The PDK used here is ASAP7 with modified .lib files: the timing, capacitance and power values were changed, while the .lef, .gds and wire RC files are unchanged. All results below are for the modified .lib, and differ from what the original PDK gives.

$ cat src/rtl/bram_port_arbiter_pkg.sv
// Shared types and constants for the two-requester BRAM port arbiter.
package bram_arb_pkg;

  localparam int DATA_W = 32;
  localparam int ADDR_W = 32;
  localparam int BE_W   = DATA_W / 8;

  typedef enum logic {
    M0 = 1'b0,
    M1 = 1'b1
  } req_id_t;

  // One in-flight access: valid is set only for reads, id names the requester.
  typedef struct packed {
    logic    valid;
    req_id_t id;
  } rd_tag_t;

endpackage

$ cat src/rtl/bram_port_arbiter_rd_tag_pipe.sv
// Fixed-depth shift register of read tags; its output lines up with the
// cycle in which the BRAM presents the word for the tagged read.
module rd_tag_pipe
  import bram_arb_pkg::*;
#(
  parameter int DEPTH = 2
) (
  input  logic    clk,
  input  logic    reset,
  input  rd_tag_t i_tag,
  output rd_tag_t o_tag
);

  rd_tag_t r_stage [DEPTH];

  // Shift tags along every cycle; a reset drops everything in flight.
  always_ff @(posedge clk) begin
    if (!reset) begin
      for (int i = 0; i < DEPTH; i++) r_stage[i] <= '0;
    end else begin
      r_stage[0] <= i_tag;
      for (int i = 1; i < DEPTH; i++) r_stage[i] <= r_stage[i-1];
    end
  end

  assign o_tag = r_stage[DEPTH-1];

endmodule

$ cat src/rtl/bram_port_arbiter.sv
// Round-robin arbiter sharing one BRAM port between two single-word clients.
// Grants are combinational, BRAM port signals are registered, and read data
// is routed back to its requester by a tag pipe matched to the read latency.
module bram_port_arbiter #(
  parameter int ADDR_W = 32,
  parameter int DATA_W = 32,
  parameter int RD_LAT = 1
) (
  input  logic                  clk,
  input  logic                  reset,
  input  logic                  m0_req,
  input  logic [DATA_W/8-1:0]   m0_we,
  input  logic [ADDR_W-1:0]     m0_addr,
  input  logic [DATA_W-1:0]     m0_wdata,
  output logic                  m0_gnt,
  output logic                  m0_rvalid,
  output logic [DATA_W-1:0]     m0_rdata,
  input  logic                  m1_req,
  input  logic [DATA_W/8-1:0]   m1_we,
  input  logic [ADDR_W-1:0]     m1_addr,
  input  logic [DATA_W-1:0]     m1_wdata,
  output logic                  m1_gnt,
  output logic                  m1_rvalid,
  output logic [DATA_W-1:0]     m1_rdata,
  output logic                  bram_clk,
  output logic                  bram_rst,
  output logic                  bram_en,
  output logic [DATA_W/8-1:0]   bram_we,
  output logic [ADDR_W-1:0]     bram_addr,
  output logic [DATA_W-1:0]     bram_din,
  input  logic [DATA_W-1:0]     bram_dout
);

  import bram_arb_pkg::*;

  req_id_t               r_last;
  logic                  w_gnt0;
  logic                  w_gnt1;
  logic                  w_xfer;
  logic [DATA_W/8-1:0]   w_we;
  logic [ADDR_W-1:0]     w_addr;
  logic [DATA_W-1:0]     w_wdata;
  rd_tag_t               w_tag_in;
  rd_tag_t               w_tag_out;

  // Round-robin pick: a lone requester always wins; on contention the one
  // that did not win last time goes. Nothing is granted while in reset.
  always_comb begin
    w_gnt0 = 1'b0;
    w_gnt1 = 1'b0;
    if (reset) begin
      w_gnt0 = m0_req && (!m1_req || (r_last == M1));
      w_gnt1 = m1_req && (!m0_req || (r_last == M0));
    end
  end

  assign w_xfer = w_gnt0 || w_gnt1;
  assign m0_gnt = w_gnt0;
  assign m1_gnt = w_gnt1;

  // Select the winning requester's fields for the issue registers.
  always_comb begin
    w_we    = m0_we;
    w_addr  = m0_addr;
    w_wdata = m0_wdata;
    if (w_gnt1) begin
      w_we    = m1_we;
      w_addr  = m1_addr;
      w_wdata = m1_wdata;
    end
  end

  // Remember the last winner; reset favours m0 for the first contended cycle.
  always_ff @(posedge clk) begin
    if (!reset) begin
      r_last <= M1;
    end else if (w_xfer) begin
      r_last <= w_gnt1 ? M1 : M0;
    end
  end

  // Registered BRAM port; address and data hold when idle, enables drop.
  always_ff @(posedge clk) begin
    if (!reset) begin
      bram_en   <= 1'b0;
      bram_we   <= '0;
      bram_addr <= '0;
      bram_din  <= '0;
    end else if (w_xfer) begin
      bram_en   <= 1'b1;
      bram_we   <= w_we;
      bram_addr <= w_addr;
      bram_din  <= w_wdata;
    end else begin
      bram_en   <= 1'b0;
      bram_we   <= '0;
    end
  end

  // Tag each transfer; only reads carry a valid tag back out.
  always_comb begin
    w_tag_in       = '0;
    w_tag_in.valid = w_xfer && (w_we == '0);
    w_tag_in.id    = w_gnt1 ? M1 : M0;
  end

  // One stage for the issue register plus RD_LAT stages for the BRAM itself.
  rd_tag_pipe #(
    .DEPTH (RD_LAT + 1)
  ) u_rd_tag_pipe (
    .clk   (clk),
    .reset (reset),
    .i_tag (w_tag_in),
    .o_tag (w_tag_out)
  );

  assign m0_rvalid = w_tag_out.valid && (w_tag_out.id == M0);
  assign m1_rvalid = w_tag_out.valid && (w_tag_out.id == M1);
  assign m0_rdata  = bram_dout;
  assign m1_rdata  = bram_dout;
  assign bram_clk  = clk;
  assign bram_rst  = 1'b0;

endmodule

$ cat config.mk
export PLATFORM = asap7
export DESIGN_NAME = bram_port_arbiter
export DESIGN_NICKNAME = d
export VERILOG_FILES = /design/src/rtl/bram_port_arbiter_pkg.sv /design/src/rtl/bram_port_arbiter_rd_tag_pipe.sv /design/src/rtl/bram_port_arbiter.sv
export SDC_FILE = /design/constraint.sdc
export NUM_CORES = 1
export LEC_CHECK = 0
export ABC_AREA = 0
export BUFFER_PORTS_ARGS = -buffer_cell BUFx2_ASAP7_75t_R
export CORE_MARGIN = 1.5
export CORE_UTILIZATION = 37
export CORNER = TC
export DETAILED_ROUTE_END_ITERATION = 8
export HOLD_SLACK_MARGIN = 12.0
export MAX_ROUTING_LAYER = M5
export PLACE_DENSITY_LB_ADDON = 0.3
export SYNTH_ARGS = -nofsm -noshare
export SYNTH_HDL_FRONTEND = slang
export SYNTH_HIERARCHICAL = 1
export SYNTH_MINIMUM_KEEP_SIZE = 0
export SYNTH_SLANG_ARGS = --single-unit
export TC_NLDM_LIB_FILES = /design/modified/asap7sc7p5t_AO_RVT_TT_nldm_211120.lib /design/modified/asap7sc7p5t_INVBUF_RVT_TT_nldm_220122.lib /design/modified/asap7sc7p5t_OA_RVT_TT_nldm_211120.lib /design/modified/asap7sc7p5t_SIMPLE_RVT_TT_nldm_211120.lib /design/modified/asap7sc7p5t_SEQ_RVT_TT_nldm_220123.lib
export TNS_END_PERCENT = 1
$ cat constraint.sdc
# times in ps, capacitances in fF
create_clock -name clk -period 455 [get_ports clk]
set_input_delay 136.5 -clock clk [delete_from_list [all_inputs] [get_ports clk]]
set_output_delay 136.5 -clock clk [all_outputs]
set_load 1 [all_outputs]
$ cat asap7_excerpts/config.mk
# Excerpt of asap7/config.mk
# The design's config.mk overrides what is set with ?=.
export DONT_USE_CELLS          = *x1p*_ASAP7* *xp*_ASAP7*
export DONT_USE_CELLS          += SDF* ICG*
export MIN_ROUTING_LAYER       ?= M2
export MIN_CLK_ROUTING_LAYER   ?= M4
export MAX_ROUTING_LAYER       ?= M7
$ cat asap7_excerpts/tech.lef
# Excerpt of asap7/lef/asap7_tech_1x_201209.lef
LAYER M2
  TYPE ROUTING ;
  DIRECTION HORIZONTAL ;
  WIDTH 0.018 ;
  PITCH 0.045 0.036 ;
END M2
LAYER M3
  TYPE ROUTING ;
  DIRECTION VERTICAL ;
  PITCH 0.036 ;
  WIDTH 0.018 ;
END M3
LAYER M4
  TYPE ROUTING ;
  DIRECTION HORIZONTAL ;
  PITCH 0.048 ;
  WIDTH 0.024 ;
END M4
LAYER M5
  TYPE ROUTING ;
  DIRECTION VERTICAL ;
  PITCH 0.048 ;
  WIDTH 0.024 ;
END M5
LAYER M6
  TYPE ROUTING ;
  DIRECTION HORIZONTAL ;
  PITCH 0.064 ;
  WIDTH 0.032 ;
END M6
LAYER M7
  TYPE ROUTING ;
  DIRECTION VERTICAL ;
  PITCH 0.064 ;
  WIDTH 0.032 ;
  TYPE ROUTING ;
  DIRECTION VERTICAL ;
END M7
# Excerpt of asap7/lef/asap7sc7p5t_28_R_1x_220121a.lef
SITE asap7sc7p5t
  CLASS CORE ;
  SIZE 0.054 BY 0.270 ;
END asap7sc7p5t
$ cat asap7_excerpts/setRC.tcl
# Excerpt of asap7/setRC.tcl
# Resistance in kohm and capacitance in fF, per um of wire. Final timing uses extracted values instead.
set_layer_rc -layer M2 -resistance 4.62311E-02 -capacitance 1.84542E-01
set_layer_rc -layer M3 -resistance 3.63251E-02 -capacitance 1.53955E-01
set_layer_rc -layer M4 -resistance 2.03083E-02 -capacitance 1.89434E-01
set_layer_rc -layer M5 -resistance 1.93005E-02 -capacitance 1.71593E-01
set_layer_rc -layer M6 -resistance 1.18619E-02 -capacitance 1.76146E-01
set_layer_rc -layer M7 -resistance 1.25311E-02 -capacitance 1.47030E-01
set_wire_rc -signal -resistance 3.23151E-02 -capacitance 1.73323E-01
set_wire_rc -clock -resistance 5.13971E-02 -capacitance 1.44549E-01
$ cat asap7_excerpts/modified/cells.lib
/* modified .lib (not the original values) */
/* An excerpt, not the whole library; the values are the modified ones that the flow read. Cells:
   for some kinds of gate, the type with the most instances after synthesis (run 1). The tables are
   samples, cut to their first index points. All files have the units and conditions of the first.
   Other cells, attributes and tables are omitted. */
/* /design/modified/asap7sc7p5t_AO_RVT_TT_nldm_211120.lib (modified) */
library (asap7sc7p5t_AO_RVT_TT_nldm_211120) {
  delay_model : table_lookup;
  capacitive_load_unit (1,ff);
  leakage_power_unit : "1pW";
  time_unit : "1ps";
  voltage_unit : "1V";
  input_threshold_pct_fall : 50;
  input_threshold_pct_rise : 50;
  nom_voltage : 0.7;
  output_threshold_pct_fall : 50;
  output_threshold_pct_rise : 50;
  slew_lower_threshold_pct_fall : 10;
  slew_lower_threshold_pct_rise : 10;
  slew_upper_threshold_pct_fall : 90;
  slew_upper_threshold_pct_rise : 90;
  lu_table_template (delay_template_7x7_x1) {
    variable_1 : input_net_transition;
    variable_2 : total_output_net_capacitance;
  }
  power_lut_template (power_template_7x7_x1) {
    variable_1 : input_transition_time;
    variable_2 : total_output_net_capacitance;
  }
  cell (AOI21x1_ASAP7_75t_R) {
    area : 0.11664;
    leakage_power () {
      value : 126.959;
    }
    pin (Y) {
      direction : output;
      function : "(!A1 * !B) + (!A2 * !B)";
      max_capacitance : 23.04;
      timing () {
        related_pin : "A1";
        timing_sense : negative_unate;
        timing_type : combinational;
        cell_rise (delay_template_7x7_x1) {
          index_1 ("5, 10, 20");
          index_2 ("0.36, 0.72, 1.44");
          values ( \
            "7.64831, 9.07864, 11.827", \
            "8.81575, 10.2325, 12.9973", \
            "10.5576, 12.2632, 15.3356" \
          );
        }
      }
      internal_power () {
        related_pin : "B";
        when : "(!A1 * !A2)";
        rise_power (power_template_7x7_x1) {
          index_1 ("5, 10");
          index_2 ("0.36, 0.72");
          values ( \
            "0.187706, 0.190627", \
            "0.183455, 0.187088" \
          );
        }
      }
    }
    pin (A1) {
      direction : input;
      capacitance : 1.13477;
    }
    pin (A2) {
      direction : input;
      capacitance : 0.982555;
    }
    pin (B) {
      direction : input;
      capacitance : 1.15706;
    }
  }
}
/* /design/modified/asap7sc7p5t_INVBUF_RVT_TT_nldm_220122.lib (modified) */
library (asap7sc7p5t_INVBUF_RVT_TT_nldm_211120) {
  lu_table_template (delay_template_7x7_x1) {
    variable_1 : input_net_transition;
    variable_2 : total_output_net_capacitance;
  }
  cell (BUFx2_ASAP7_75t_R) {
    area : 0.0729;
    leakage_power () {
      value : 92.7697;
    }
    pin (Y) {
      direction : output;
      function : "A";
      max_capacitance : 92.16;
      timing () {
        related_pin : "A";
        timing_sense : positive_unate;
        timing_type : combinational;
        cell_rise (delay_template_7x7_x1) {
          index_1 ("5, 10");
          index_2 ("1.44, 2.88");
          values ( \
            "21.7667, 26.0283", \
            "24.0515, 28.2236" \
          );
        }
      }
    }
    pin (A) {
      direction : input;
      capacitance : 0.710591;
    }
  }
  cell (INVx1_ASAP7_75t_R) {
    area : 0.04374;
    leakage_power () {
      value : 49.1124;
    }
    pin (Y) {
      direction : output;
      function : "!A";
      max_capacitance : 46.08;
      timing () {
        related_pin : "A";
        timing_sense : negative_unate;
        timing_type : combinational;
        cell_rise (delay_template_7x7_x1) {
          index_1 ("5, 10, 20");
          index_2 ("0.72, 1.44");
          values ( \
            "6.83808, 9.74284", \
            "8.61237, 11.4997", \
            "11.4773, 15.1159" \
          );
        }
      }
    }
    pin (A) {
      direction : input;
      capacitance : 0.768711;
    }
  }
}
/* /design/modified/asap7sc7p5t_OA_RVT_TT_nldm_211120.lib (modified) */
library (asap7sc7p5t_OA_RVT_TT_nldm_211120) {
  lu_table_template (delay_template_7x7_x1) {
    variable_1 : input_net_transition;
    variable_2 : total_output_net_capacitance;
  }
  power_lut_template (power_template_7x7_x1) {
    variable_1 : input_transition_time;
    variable_2 : total_output_net_capacitance;
  }
  cell (OA211x2_ASAP7_75t_R) {
    area : 0.11664;
    leakage_power () {
      value : 186.966;
    }
    pin (Y) {
      direction : output;
      function : "(A1 * B * C) + (A2 * B * C)";
      max_capacitance : 92.16;
      timing () {
        related_pin : "A1";
        timing_sense : positive_unate;
        timing_type : combinational;
        cell_rise (delay_template_7x7_x1) {
          index_1 ("5, 10, 20");
          index_2 ("1.44, 2.88, 5.76");
          values ( \
            "29.6961, 34.4221, 42.3126", \
            "31.2866, 36.0185, 43.8997", \
            "34.7804, 39.4952, 47.3531" \
          );
        }
      }
      internal_power () {
        related_pin : "C";
        when : "(!A1 * A2 * B)";
        rise_power (power_template_7x7_x1) {
          index_1 ("5, 10, 20");
          index_2 ("1.44, 2.88");
          values ( \
            "0.09305, 0.0961064", \
            "0.0920754, 0.0952007", \
            "0.0913813, 0.0942669" \
          );
        }
      }
    }
    pin (A1) {
      direction : input;
      capacitance : 0.546663;
    }
    pin (A2) {
      direction : input;
      capacitance : 0.578937;
    }
    pin (B) {
      direction : input;
      capacitance : 0.441069;
    }
    pin (C) {
      direction : input;
      capacitance : 0.452988;
    }
  }
}
/* /design/modified/asap7sc7p5t_SIMPLE_RVT_TT_nldm_211120.lib (modified) */
library (asap7sc7p5t_SIMPLE_RVT_TT_nldm_211120) {
  lu_table_template (delay_template_7x7_x1) {
    variable_1 : input_net_transition;
    variable_2 : total_output_net_capacitance;
  }
  cell (AND2x2_ASAP7_75t_R) {
    area : 0.08748;
    leakage_power () {
      value : 143.795;
    }
    pin (Y) {
      direction : output;
      function : "(A * B)";
      max_capacitance : 92.16;
      timing () {
        related_pin : "A";
        timing_sense : positive_unate;
        timing_type : combinational;
        cell_rise (delay_template_7x7_x1) {
          index_1 ("5, 10");
          index_2 ("1.44, 2.88, 5.76");
          values ( \
            "26.4892, 31.3737, 39.8602", \
            "28.1403, 33.0102, 41.5294" \
          );
        }
      }
    }
    pin (A) {
      direction : input;
      capacitance : 0.676656;
    }
    pin (B) {
      direction : input;
      capacitance : 0.736851;
    }
  }
  cell (NAND2x1_ASAP7_75t_R) {
    area : 0.08748;
    leakage_power () {
      value : 83.0243;
    }
    pin (Y) {
      direction : output;
      function : "(!A) + (!B)";
      max_capacitance : 46.08;
      timing () {
        related_pin : "A";
        timing_sense : negative_unate;
        timing_type : combinational;
        cell_rise (delay_template_7x7_x1) {
          index_1 ("5, 10");
          index_2 ("0.72, 1.44, 2.88");
          values ( \
            "14.2166, 18.2776, 26.1982", \
            "16.5667, 20.761, 28.6552" \
          );
        }
      }
    }
    pin (A) {
      direction : input;
      capacitance : 1.29714;
    }
    pin (B) {
      direction : input;
      capacitance : 1.29733;
    }
  }
  cell (NOR2x1_ASAP7_75t_R) {
    area : 0.08748;
    leakage_power () {
      value : 73.8565;
    }
    pin (Y) {
      direction : output;
      function : "(!A * !B)";
      max_capacitance : 46.08;
      timing () {
        related_pin : "A";
        timing_sense : negative_unate;
        timing_type : combinational;
        cell_rise (delay_template_7x7_x1) {
          index_1 ("5, 10, 20");
          index_2 ("0.72, 1.44");
          values ( \
            "15.1937, 19.7867", \
            "17.6552, 22.2845", \
            "21.5634, 26.7146" \
          );
        }
      }
    }
    pin (A) {
      direction : input;
      capacitance : 1.3218;
    }
    pin (B) {
      direction : input;
      capacitance : 1.34268;
    }
  }
  cell (OR2x2_ASAP7_75t_R) {
    area : 0.08748;
    leakage_power () {
      value : 115.643;
    }
    pin (Y) {
      direction : output;
      function : "(A) + (B)";
      max_capacitance : 92.16;
      timing () {
        related_pin : "A";
        timing_sense : positive_unate;
        timing_type : combinational;
        cell_rise (delay_template_7x7_x1) {
          index_1 ("5, 10");
          index_2 ("1.44, 2.88");
          values ( \
            "20.1853, 23.8659", \
            "22.11, 25.808" \
          );
        }
      }
    }
    pin (A) {
      direction : input;
      capacitance : 0.526986;
    }
    pin (B) {
      direction : input;
      capacitance : 0.541595;
    }
  }
  cell (TIELOx1_ASAP7_75t_R) {
    area : 0.04374;
    leakage_power () {
      value : 2.2516;
    }
    pin (L) {
      direction : output;
      function : "0";
    }
  }
}
/* /design/modified/asap7sc7p5t_SEQ_RVT_TT_nldm_220123.lib (modified) */
library (asap7sc7p5t_SEQ_RVT_TT_nldm_220123) {
  lu_table_template (delay_template_7x7) {
    variable_1 : input_net_transition;
    variable_2 : total_output_net_capacitance;
  }
  power_lut_template (passive_power_template_7x1) {
    variable_1 : input_transition_time;
  }
  cell (DFFHQNx1_ASAP7_75t_R) {
    area : 0.2916;
    leakage_power () {
      value : 248.116;
    }
    pin (QN) {
      direction : output;
      function : "IQN";
      max_capacitance : 46.08;
      timing () {
        related_pin : "CLK";
        timing_sense : non_unate;
        timing_type : rising_edge;
        cell_rise (delay_template_7x7) {
          index_1 ("5, 10, 20");
          index_2 ("0.72, 1.44, 2.88");
          values ( \
            "43.1348, 47.6178, 54.9193", \
            "44.7224, 49.2105, 56.5136", \
            "47.72, 52.2094, 59.5117" \
          );
        }
      }
    }
    pin (CLK) {
      direction : input;
      capacitance : 0.526957;
      internal_power () {
        when : "(!D * !QN)";
        fall_power (passive_power_template_7x1) {
          index_1 ("5, 10, 20");
          values ( \
            "0.430378, 0.427804, 0.423379" \
          );
        }
      }
    }
    pin (D) {
      direction : input;
      capacitance : 0.620292;
    }
    ff (IQN,IQNN) {
      clocked_on : "CLK";
      next_state : "!D";
    }
  }
}
(results with the modified .lib)
Word level (Yosys, flattened, before mapping)
Memory sizes are Yosys's and may differ from the RTL's.
Cells that the tools add are included.
Word-level totals
  bits in registers: 70
  memories kept: 1
  input bits: 172
  word-level logic and storage cells: 33
  output and inout port bits: 139
  bits in writable memories: 4
Memories
  u_rd_tag_pipe.r_stage: words 2, bits a word 2, read ports 2, clocked after Yosys merged registers in 0, write ports 2, RTL line bram_port_arbiter_rd_tag_pipe.sv:14  | rd_tag_t r_stage [DEPTH];
Operators by class
  bitwise operators: 4
  reduce and logical (&&, ||, !) cells: 12
  muxes and demuxes: 11
Operators with widths (number)
  two-way mux 32 bit: 2
  two-way mux 1 bit: 6
  logical AND 1 bit: 5
  logical NOT 4 bit: 1
  two-way mux 2 bit: 2
  two-way mux 4 bit: 1
  logical OR 1 bit: 3
  logical NOT 1 bit: 2
  NOT 1 bit: 2
  OR 1 bit: 2
  AND reduction 2 bit: 1

Longest topological paths before layout
Gate-level depths: netlist (run 1).
  word-level depth: 8
  depth in mapped cells: 6
  depth with buffers taken out: 6

Modules after synthesis
Netlist (run 1), hierarchy kept.
Modules (own cells, without submodules)
  bram_port_arbiter: sequential area each 20.412 um^2, cells an instance 542, area each 64.065 um^2, times used 1
  rd_tag_pipe: sequential area each 1.166 um^2, cells an instance 14, area each 1.837 um^2, times used 1

The excerpt's cells in the synthesized netlist (run 1)
Instances and area
  AOI21x1: number 131, area of all instances 15.280 um^2
  BUFx2: number 105, area of all instances 7.654 um^2
  INVx1: number 79, area of all instances 3.455 um^2
  DFFHQNx1: number 74, area of all instances 21.578 um^2
  OA211x2: number 66, area of all instances 7.698 um^2
  AND2x2: number 6, area of all instances 0.525 um^2
  NAND2x1: number 3, area of all instances 0.262 um^2
  NOR2x1: number 2, area of all instances 0.175 um^2
  OR2x2: number 1, area of all instances 0.087 um^2
  TIELOx1: number 1, area of all instances 0.044 um^2
  types not in the excerpt (11): number 88, area of all instances 9.142 um^2
  all cells: number 556, area of all instances 65.902 um^2

(results with the modified .lib)
==> summary.md, run 1 <==
| Metric | Value |
|---|---|
| TritonRoute pass-1 iters | `4` |
| Nets | `849` |
| Initial drt markers | `126` |
| I/O pin count | `311` |
| Worst EP arrival | `304 ps` |
| Clock Latency Late Sink | `93 ps` |
| Crit path kind | `clk2out` |
| Transition time at the pin with the least slew margin | `147 ps` |
| P per Cell Area | `5160 mW/mm^2` |
| Final std cell area, no fill | `77.4 sq um` |
| Post-CTS Setup Bufs | `0` |
| CTS tree | `done` |
| M3 wire length | `755 microns` |
| Total power | `0.000400 W` |
| Area grow syn2layout | `17.5%` |
| Gpl congestion | `0.575` |
| Detailed Place HPWL | `1350 microns` |
| FF-to-FF setup slack | `137 ps` |
| Mapped Cells | `556` |
| Placed cell count | `763` |
| Drt via density | `6.83` |
| Worst clock skew | `54.4 ps` |
| Syn Area/Cell | `0.119 sq um` |
| WL/cell | `2.21 microns` |
| Pleak | `61.7 nW` |
| Vias post-DR | `5,315` |
| CP max stage delay | `38 ps` |
| Die Span Y | `16.3 microns` |
| Area of the multi-input gates | `30.7 sq um` |
| YS warnings | `33` |
| VDD IR max | `1.58 mV` |
| Die W | `16.3 microns` |
| Worst Hold Launch | `u_rd_tag_pipe/r_stage[0][0]` |
| R2R cell count | `5` |
| Diode count | `0` |
| All-Layer GR Usage | `10.1%` |
| Non-Filler Instances | `778` |
| Most frequent cells in the layout | `213 x BUFx2, 131 x AOI21x1, 77 x INVx1` |
| Site Rows | `48` |
| Register bit total from synthesis | `74` |
| Slowest cell on the critical path | `BUFx3` |
| Startpoint Class | `clock port` |
| Grt total ovfl | `0` |
| Port Buffers | `213` |
| Worst Path Max Fanout | `19` |
| Fin Setup TNS | `0 ps` |
| Final ANT Viol Nets | `0` |
| Run status | `finished clean` |
| H-tree Lvls | `3` |
| Initial Utilization | `38.3%` |
| Worst r2r src | `r_last` |
| Fraction of layout cells with a size suffix above 1 | `47.4%` |
| Final hold vios | `0` |
| Reg2reg end | `bram_addr[25]` |
| Setup-failing EPs final | `0` |
| Die Area | `267 sq um` |
| Slew margin rel. | `54.2%` |
| Hold path depth | `2` |
| M4 wire length | `198 microns` |
| Worst min path class | `reg2reg` |
| Number of global-route vias before repair | `5,263` |
| First-pass GRT wire length | `2620 microns` |
| Largest net degree at the start of global routing | `67` |
| Hold endpoint | `u_rd_tag_pipe/r_stage[0][2]` |
| DP Area | `76.0 sq um` |
| Clock Tree Buf Depth | `2` |
| Fillers | `948` |
| Required @ worst endpoint | `319 ps` |
| Cell breakdown of the critical path | `BUFx4f > BUFx3` |
| Critical Path Sink Type | `output pin` |
| Buf+Inv Stages, Crit Path | `2` |
| Syn Nets | `728` |
| FF/Latch Area | `21.6 sq um` |
| M2 Wirelength | `584 microns` |
| Mapped cell area | `65.9 sq um` |
| Delay-heaviest family, CP | `buffers and inverters` |
| Commonest non-fill, non-tap cell in the layout | `BUFx2` |
| Core footprint | `172 sq um` |
| Yosys cell types | `21` |
| Wirelength, routed | `1720 microns` |
| Seq/Total Area, Yosys | `32.7%` |
| Total CTS buffers | `9` |
| RSZ-0062 raised after global routing | `no` |
| Max Cap Viol | `0` |
| DRC Markers | `0` |
| Reg clk slew, reported paths | `34 ps` |
| CTS root buf | `BUFx4` |
| Slew Limit Fails | `0` |
[cell usage after synthesis, drive strengths merged]
master / n / area, sq um
BUF: 117 / 9.96
TIELO: 1 / 0.0437
NOR2: 2 / 0.175
DFFHQN: 74 / 21.6
AND5: 1 / 0.117
OA211: 66 / 7.70
AND2: 7 / 0.671
AO21: 65 / 5.69
INV: 81 / 3.57
NAND2: 3 / 0.262
OR2: 1 / 0.0875
AOI21: 131 / 15.3
AO32: 3 / 0.350
OA21: 1 / 0.102
OAI21: 2 / 0.233
AND3: 1 / 0.0875
[timing repair]
action                                 4_1_cts  5_1_grt
hold buffers                                 0        0
gates resized for setup                      2        0
endpoints found under the hold margin        0        0
setup endpoints to repair                    1        0
[cells by family after synthesis]
family	synth area share, %
AOI/OAI and AO/OA	44.5
buffers and inverters	20.5
DFF	32.7
and+or+nand+nor	2.12
other	0.0664
[routing by layer]
metal / vias to the layer above / track usage [%] / part of all wire (%)
M7: - / - / 0
M6: 0 / - / 0
M5: 0 / 4.23 / 11
M4: 214 / 2.79 / 11
M3: 416 / 14.9 / 44
M2: 2628 / 16.2 / 34
M1: 2057 / - / -
[report_power, final]
part	leakage (nW)	internal [W]	switching, W	total (W)
Clock	1.26	0.0000418	0.0000790	0.000121
Sequential	18.1	0.000156	0.00000875	0.000165
Combinational	42.3	0.0000465	0.0000674	0.000114
[area by class of cell]
cell class	instances	share of cell area [%]
sequential	74	27.9
tap	96	3.62
tie	1	0.0565
clock inverter	4	0.377
inverter	81	4.67
clock buffer	12	1.58
multi-input combinational	283	39.7
timing repair buffer	227	22.1
[flip-flops by register name, indices dropped and copies added (netlist names)]
register / count
bram_addr: 32
bram_din: 32
r_last: 1
bram_we: 4
u_rd_tag_pipe/r_stage: 4
bram_en: 1
[worst max path at each step]
stage | slack [ps] | from | to | cells after the start
global route | 9 | clk | bram_clk | 2
CTS | 13 | clk | bram_clk | 2
detailed placement | 4 | m1_req | u_rd_tag_pipe/r_stage[0][1] | 7
floorplan | 71 | clk | bram_clk | 1
finish | 14 | clk | bram_clk | 2
global placement | 6 | m1_req | u_rd_tag_pipe/r_stage[0][1] | 7
[per-stage QoR]
stage                     setup slack [ps]  util (%)  hold slack (ps)
after floorplan                       70.9         -             60.0
after global placement                5.88      44.1             61.6
after detailed placement              3.74      44.1             61.4
after CTS                             13.4      45.0             56.5
after global routing                  9.41      45.0             53.6
final                                 14.0      45.0             52.4
(Power assumes the default switching activity.)
==> run 2, diff against run 1 <==
SETUP_SLACK_MARGIN = 20.0   (was not set)
(results with the modified .lib)
==> run 2 against run 1 <==
Effect of this change:
- routed wire length fell by 0.12%
- non-clock buffer count did not move
- critical path type unchanged
- power rose by 5.1%
- critical path depth rose by 1
- worst hold slack improved by 5.9 ps
- count of clock-buffer cells in the layout rose by 3
- die area did not move
- combinational power barely moved
- clock power rose by 17%
- flip-flop and latch count did not move
- sequential share of layout area fell by 0.16 points
- worst setup slack improved by 12 ps
==> summary.md, run 2 (same netlist as run 1, synthesis figures left out) <==
| Metric | Value |
|---|---|
| P per Cell Area | `5390 mW/mm^2 (was 5160 mW/mm^2)` |
| Fillers | `950 (was 948)` |
| Pleak | `62.1 nW (was 61.7 nW)` |
| Diode count | `0 (unchanged)` |
| Run status | `finished clean (unchanged)` |
| Wirelength, routed | `1720 microns (about the same)` |
| Fin Setup TNS | `0 ps (unchanged)` |
| Leading registers by flop count | `bram_addr x32, bram_din x32 (unchanged)` |
| Critical Path Sink Type | `output pin (unchanged)` |
| RSZ-0062 raised after global routing | `no (unchanged)` |
| Die W | `16.3 microns (unchanged)` |
| Initial Utilization | `38.3% (unchanged)` |
| Fin util | `45.2% (was 45.0%)` |
| Fraction of layout cells with a size suffix above 1 | `47.6% (was 47.4%)` |
| Final hold vios | `0 (unchanged)` |
| Setup-failing EPs final | `0 (unchanged)` |
| Grt total ovfl | `0 (unchanged)` |
| Die Span Y | `16.3 microns (unchanged)` |
| Area grow syn2layout | `18.2% (was 17.5%)` |
| Reg clk slew, reported paths | `34 ps (about the same)` |
| GR peak layer | `M2 (unchanged)` |
| TritonRoute pass-1 iters | `4 (unchanged)` |
| Post-CTS Hold Buffers | `0 (unchanged)` |
| All-Layer GR Usage | `10.1% (about the same)` |
| H-tree Lvls | `3 (unchanged)` |
| Site Rows | `48 (unchanged)` |
| Core footprint | `172 sq um (unchanged)` |
| Transition time at the pin with the least slew margin | `144 ps (was 147 ps)` |
| Required @ worst endpoint | `319 ps (about the same)` |
| Clock Latency Late Sink | `99 ps (was 93 ps)` |
| Startpoint Class | `clock port (unchanged)` |
| Crit path kind | `clk2out (unchanged)` |
| Largest net degree at the start of global routing | `67 (unchanged)` |
| Slew Limit Fails | `0 (unchanged)` |
| Slew margin rel. | `55.1% (was 54.2%)` |
| Number of global-route vias before repair | `5,328 (was 5,263)` |
| Detailed Place HPWL | `1350 microns (unchanged)` |
| Die Area | `267 sq um (unchanged)` |
| Nets | `852 (was 849)` |
| Gpl congestion | `0.575 (unchanged)` |
| M4 usage | `3.54% (was 2.79%)` |
| Port Buffers | `213 (unchanged)` |
| Drt via density | `6.75 (was 6.83)` |
| Worst min path class | `in2reg (was reg2reg)` |
| Total CTS buffers | `9 (unchanged)` |
| VDD IR max | `1.61 mV (was 1.58 mV)` |
| I/O pin count | `311 (unchanged)` |
| Worst EP arrival | `293 ps (was 304 ps)` |
| Max Cap Viol | `0 (unchanged)` |
| CTS root buf | `BUFx4 (unchanged)` |
| R2R cell count | `5 (unchanged)` |
| Worst Path Max Fanout | `2 (was 19)` |
| Final ANT Viol Nets | `0 (unchanged)` |
| WL/cell | `2.20 microns (was 2.21 microns)` |
| Vias post-DR | `5,274 (was 5,315)` |
| Grt M3 use | `14.1% (was 14.9%)` |
| Worst clock skew | `32.7 ps (was 54.4 ps)` |
| M2 usage | `15.2% (was 16.2%)` |
| Commonest non-fill, non-tap cell in the layout | `BUFx2 (unchanged)` |
| First-pass GRT wire length | `2630 microns (was 2620 microns)` |
| Most frequent cells in the layout | `214 x BUFx2, 131 x AOI21x1, 77 x INVx1 (was 213 x BUFx2, 131 x AOI21x1, 77 x INVx1)` |
| DRC Markers | `0 (unchanged)` |
| Hold path depth | `3 (was 2)` |
| Initial drt markers | `83 (was 126)` |
| CTS tree | `done (unchanged)` |
| Clock Tree Buf Depth | `2 (unchanged)` |
[run 2: changes by cell type in the layout (fill, tap and decap cells not counted), sizes merged]
cell  before  now
BUF      239  242
[run 2: through the flow]
step                hold slack, ps  setup slack [ps]  total power (W)  instance area [sq um]  cells
floorplan                     60.0              70.9         0.000258                   65.9    556
global placement              61.6              5.88         0.000288                   76.0    763
detailed placement            61.4              3.74         0.000289                   76.0    763
CTS                           51.9              22.2         0.000425                   77.9    781
global route                  47.4              20.3         0.000439                   77.9    781
finish                        58.3              25.8         0.000420                   77.9    781
[run 2: per-layer routing]
layer | wire length [microns] | share of wire (%)
M2 | 580 | 34
M6 | 0 | 0
M7 | 0 | 0
M4 | 196 | 11
M3 | 738 | 43
M5 | 203 | 12
[run 2: cell type report]
type	instances	area, sq um	share of cell area (%)
Clock inverter	4	0.292	0.374
Tie cell	1	0.0437	0.0562
Multi-Input combinational cell	283	30.7	39.5
Sequential cell	74	21.6	27.7
Timing Repair Buffer	227	17.1	22.0
Inverter	81	3.62	4.64
Tap cell	96	2.80	3.59
Clock buffer	15	1.68	2.15
[run 2: path summary, 6_finish.rpt]
check | from | endpoint | slack [ps]
hold reg to reg | u_rd_tag_pipe/r_stage[0][0] | u_rd_tag_pipe/r_stage[0][2] | 60
setup reg to reg | r_last | bram_addr[25] | 136
hold / removal | m0_addr[27] | bram_addr[27] | 58
setup / recovery | clk | bram_clk | 26
[run 2: critical path, stage by stage]
cell and delay (ps):
BUFx12f 18, BUFx6f 21, BUFx2 25
[run 2: timing repair]
| item | CTS | global route |
|---|---|---|
| endpoints found under the hold margin | 0 | 0 |
| resized for setup | 5 | 0 |
| setup buffers | 2 | 0 |
| endpoints found under the setup margin | 1 | 0 |
[run 2: where the power goes]
| group | total (W) | switching (W) | internal, W |
|---|---|---|---|
| registers | 0.000165 | 0.00000874 | 0.000156 |
| logic | 0.000114 | 0.0000674 | 0.0000465 |
| clock network | 0.000141 | 0.0000827 | 0.0000585 |
| total | 0.000420 | 0.000159 | 0.000261 |
==> run 3, diff against run 2 <==
SYNTH_HIERARCHICAL = not set   (was 1)
SYNTH_MINIMUM_KEEP_SIZE = not set   (was 0)
(results with the modified .lib)
==> run 3 against run 2 <==
Effect of this change:
- core utilization is 3.3 points higher
- critical path depth stayed put
- via count shrank 21%
- global-route usage fell by 0.58 points
- clock power grew 34%
- non-clock buffer count down 6
- critical endpoint unchanged
- worst setup slack worse by 0.80 ps
- largest cell class is now sequential cells
==> summary.md, run 3 <==
| Metric | Value |
|---|---|
| Initial Utilization | `38.3% (about the same)` |
| Cell breakdown of the critical path | `BUFx12f > BUFx6f > BUFx3 (was BUFx12f > BUFx6f > BUFx2)` |
| Diode count | `0 (unchanged)` |
| Yosys cell types | `22 (was 21)` |
| XOR/XNOR Fraction of Synth Area | `0% (unchanged)` |
| Count leader, synth | `BUFx2 (was AOI21x1)` |
| Grt total ovfl | `0 (unchanged)` |
| Main combinational cell family by area after synthesis | `compound AO/OA/AOI/OAI gates (unchanged)` |
| Die W | `15.0 microns (was 16.3 microns)` |
| Die Span Y | `15.0 microns (was 16.3 microns)` |
| Max Fclk | `2.34 GHz` |
| Worst min path class | `reg2reg (was in2reg)` |
| Asr flop ratio synth | `0% (unchanged)` |
| Max Cap Viol | `0 (unchanged)` |
| Critical Path Sink Type | `output pin (unchanged)` |
| Post-CTS Hold Buffers | `0 (unchanged)` |
| Gpl congestion | `0.623 (was 0.575)` |
| Run status | `finished clean (unchanged)` |
| Pleak | `57.2 nW (was 62.1 nW)` |
| DRC Markers | `0 (unchanged)` |
| Synth top area share | `40.7% (was 32.7%)` |
| TritonRoute pass-1 iters | `4 (unchanged)` |
| Number of global-route vias before repair | `4,194 (was 5,328)` |
| Post-synthesis adder-cell area fraction | `0% (unchanged)` |
| Total CTS buffers | `9 (unchanged)` |
| Setup-failing EPs final | `0 (unchanged)` |
| Final ANT Viol Nets | `0 (unchanged)` |
| Non-Filler Instances | `643 (was 781)` |
| Period utilization | `94.5%` |
| Simple-Gate Fraction of Synth Area | `4.78% (was 2.12%)` |
| Worst EP arrival | `294 ps (was 293 ps)` |
| Crit path kind | `clk2out (unchanged)` |
| H-tree Lvls | `3 (unchanged)` |
| Die Area | `224 sq um (was 267 sq um)` |
| Commonest non-fill, non-tap cell in the layout | `BUFx2 (unchanged)` |
| CTS tree | `done (unchanged)` |
| All-Layer GR Usage | `9.50% (was 10.1%)` |
| Startpoint Class | `clock port (unchanged)` |
| Drt via density | `6.50 (was 6.75)` |
| Worst clock skew | `25.3 ps (was 32.7 ps)` |
| Vias post-DR | `4,179 (was 5,274)` |
| Ys flop type | `DFFHQNx1 (unchanged)` |
| VDD IR max | `2.35 mV (was 1.61 mV)` |
| Slowest cell on the critical path | `BUFx3 (was BUFx2)` |
| Core footprint | `139 sq um (was 172 sq um)` |
| Min Tclk post-route | `430 ps` |
| P per Cell Area | `6620 mW/mm^2 (was 5390 mW/mm^2)` |
| Mapped cell area | `53.0 sq um (was 65.9 sq um)` |
| Fin Setup TNS | `0 ps (unchanged)` |
| Seq/Total Area, Yosys | `40.7% (was 32.7%)` |
| Nets | `724 (was 852)` |
| Clock Latency Late Sink | `87 ps (was 99 ps)` |
| Area grow syn2layout | `26.9% (was 18.2%)` |
| Largest net degree at the start of global routing | `37 (was 67)` |
| Compound-Gate Fraction of Synth Area | `33.7% (was 44.5%)` |
| Slew margin rel. | `59.6% (was 55.1%)` |
| Most frequent cells in the layout | `212 x BUFx2, 76 x INVx1, 74 x DFFHQNx1 (was 214 x BUFx2, 131 x AOI21x1, 77 x INVx1)` |
| I/O pin count | `311 (unchanged)` |
| Placed cell count | `625 (was 763)` |
| Required @ worst endpoint | `319 ps (about the same)` |
| Clock Tree Buf Depth | `2 (unchanged)` |
| Initial drt markers | `125 (was 83)` |
| Synth area leaders | `DFFHQNx1 41%, OA22x2 17%, OA211x2 14% (was DFFHQNx1 33%, AOI21x1 23%, OA211x2 12%)` |
| Port Buffers | `213 (unchanged)` |
| Slew Limit Fails | `0 (unchanged)` |
| Register bit total from synthesis | `74 (unchanged)` |
| Detailed Place HPWL | `1090 microns (was 1350 microns)` |
| Worst Path Max Fanout | `5 (was 2)` |
| Fillers | `700 (was 950)` |
| Leading registers by flop count | `bram_addr x32, bram_din x32 (unchanged)` |
| Fraction of layout cells with a size suffix above 1 | `69.3% (was 47.6%)` |
| Mapped Cells | `411 (was 556)` |
| Reg clk slew, reported paths | `34 ps (about the same)` |
| List of most frequent post-synthesis cells | `86 x BUFx2, 76 x INVx1, 74 x DFFHQNx1, 63 x OA211x2, 61 x OA22x2 (was 131 x AOI21x1, 105 x BUFx2, 79 x INVx1, 74 x DFFHQNx1, 66 x OA211x2)` |
| Syn Nets | `583 (was 728)` |
| Syn Area/Cell | `0.129 sq um (was 0.119 sq um)` |
| First-pass GRT wire length | `2100 microns (was 2630 microns)` |
| Transition time at the pin with the least slew margin | `129 ps (was 144 ps)` |
| Wirelength, routed | `1380 microns (was 1720 microns)` |
| Yosys top cell by area | `DFFHQNx1 (unchanged)` |
| WL/cell | `2.15 microns (was 2.20 microns)` |
| CTS root buf | `BUFx4 (unchanged)` |
| CP max stage delay | `22 ps (was 25 ps)` |
| Final hold vios | `0 (unchanged)` |
| YS warnings | `1 (was 33)` |
| RSZ-0062 raised after global routing | `no (unchanged)` |
| Site Rows | `43 (was 48)` |
==> run 3: cell count changes in the layout (fill, tap and decap cells not counted), moves of 3 or more <==
| cell | change |
|---|---|
| AOI21x1 | -129 |
| AO32x1 | -3 |
| AO21x1 | -61 |
| OA22x2 | +61 |
| OA211x2 | -3 |
| OA21x2 | +7 |
==> run 3: path summary, 6_finish.rpt <==
kind,from,endpoint,slack [ps],depth (start not counted)
setup / recovery,clk,bram_clk,25,3
hold / removal,u_rd_tag_pipe.r_stage[0][1],u_rd_tag_pipe.r_stage[0][3],66,2
setup reg to reg,r_last,bram_din[5],117,5
hold reg to reg,u_rd_tag_pipe.r_stage[0][1],u_rd_tag_pipe.r_stage[0][3],66,2
==> run 3: cells by family (layout without fill, tap and decap cells) <==
group	after synthesis	in the layout
flip-flops	74	74
other	1	1
buffers and inverters	172	318
AND/OR/NAND/NOR	24	24
AO/OA/AOI/OAI	140	140
==> run 3: stage by stage <==
stage	hold slack (ps)	worst slack, ps	utilization, %	instance area, sq um	power [W]
final	66.1	25.0	48.6	67.3	0.000446
after global routing	67.9	20.6	48.6	67.3	0.000463
after CTS	66.3	22.4	48.6	67.3	0.000450
after detailed placement	66.9	27.5	46.5	64.5	0.000267
after global placement	66.6	30.1	46.5	64.5	0.000266
after floorplan	66.2	63.0	-	53.0	0.000236
==> run 3: metal layers <==
| layer | track usage, % | wire, microns | part of all wire, % | up-vias |
|---|---|---|---|---|
| M3 | 11.4 | 510 | 37 | 344 |
| M7 | - | 0 | 0 | - |
| M2 | 15.5 | 528 | 38 | 2014 |
| M1 | - | - | - | 1614 |
| M6 | - | 0 | 0 | 0 |
| M4 | 4.61 | 199 | 14 | 207 |
| M5 | 5.12 | 146 | 11 | 0 |
==> run 3: final cells by class <==
cell class | count | area (sq um) | share of cell area [%]
tie cells | 1 | 0.0437 | 0.0650
clock buffers | 17 | 2.73 | 4.05
flip-flops and latches | 74 | 21.6 | 32.1
multi-input cells | 164 | 20.4 | 30.3
well taps | 86 | 2.51 | 3.73
clock inverters | 2 | 0.146 | 0.217
repair buffers | 221 | 16.4 | 24.4
inverters | 78 | 3.46 | 5.14
==> run 3: report_power, final <==
group	switching [W]	internal [W]
Combinational	0.0000487	0.0000431
Sequential	0.00000585	0.000159
Clock	0.0000841	0.000105
==> run 3: what timing repair did <==
| item | in CTS | in global routing |
|---|---|---|
| setup buffers | 2 | 0 |
| gates resized for setup | 6 | 0 |
| setup endpoints to repair | 1 | 0 |
| endpoints found under the hold margin | 0 | 0 |
==> run 3: critical path: cells and delay by family <==
kind,cells,cell delay (ps)
buffers and inverters,3,64
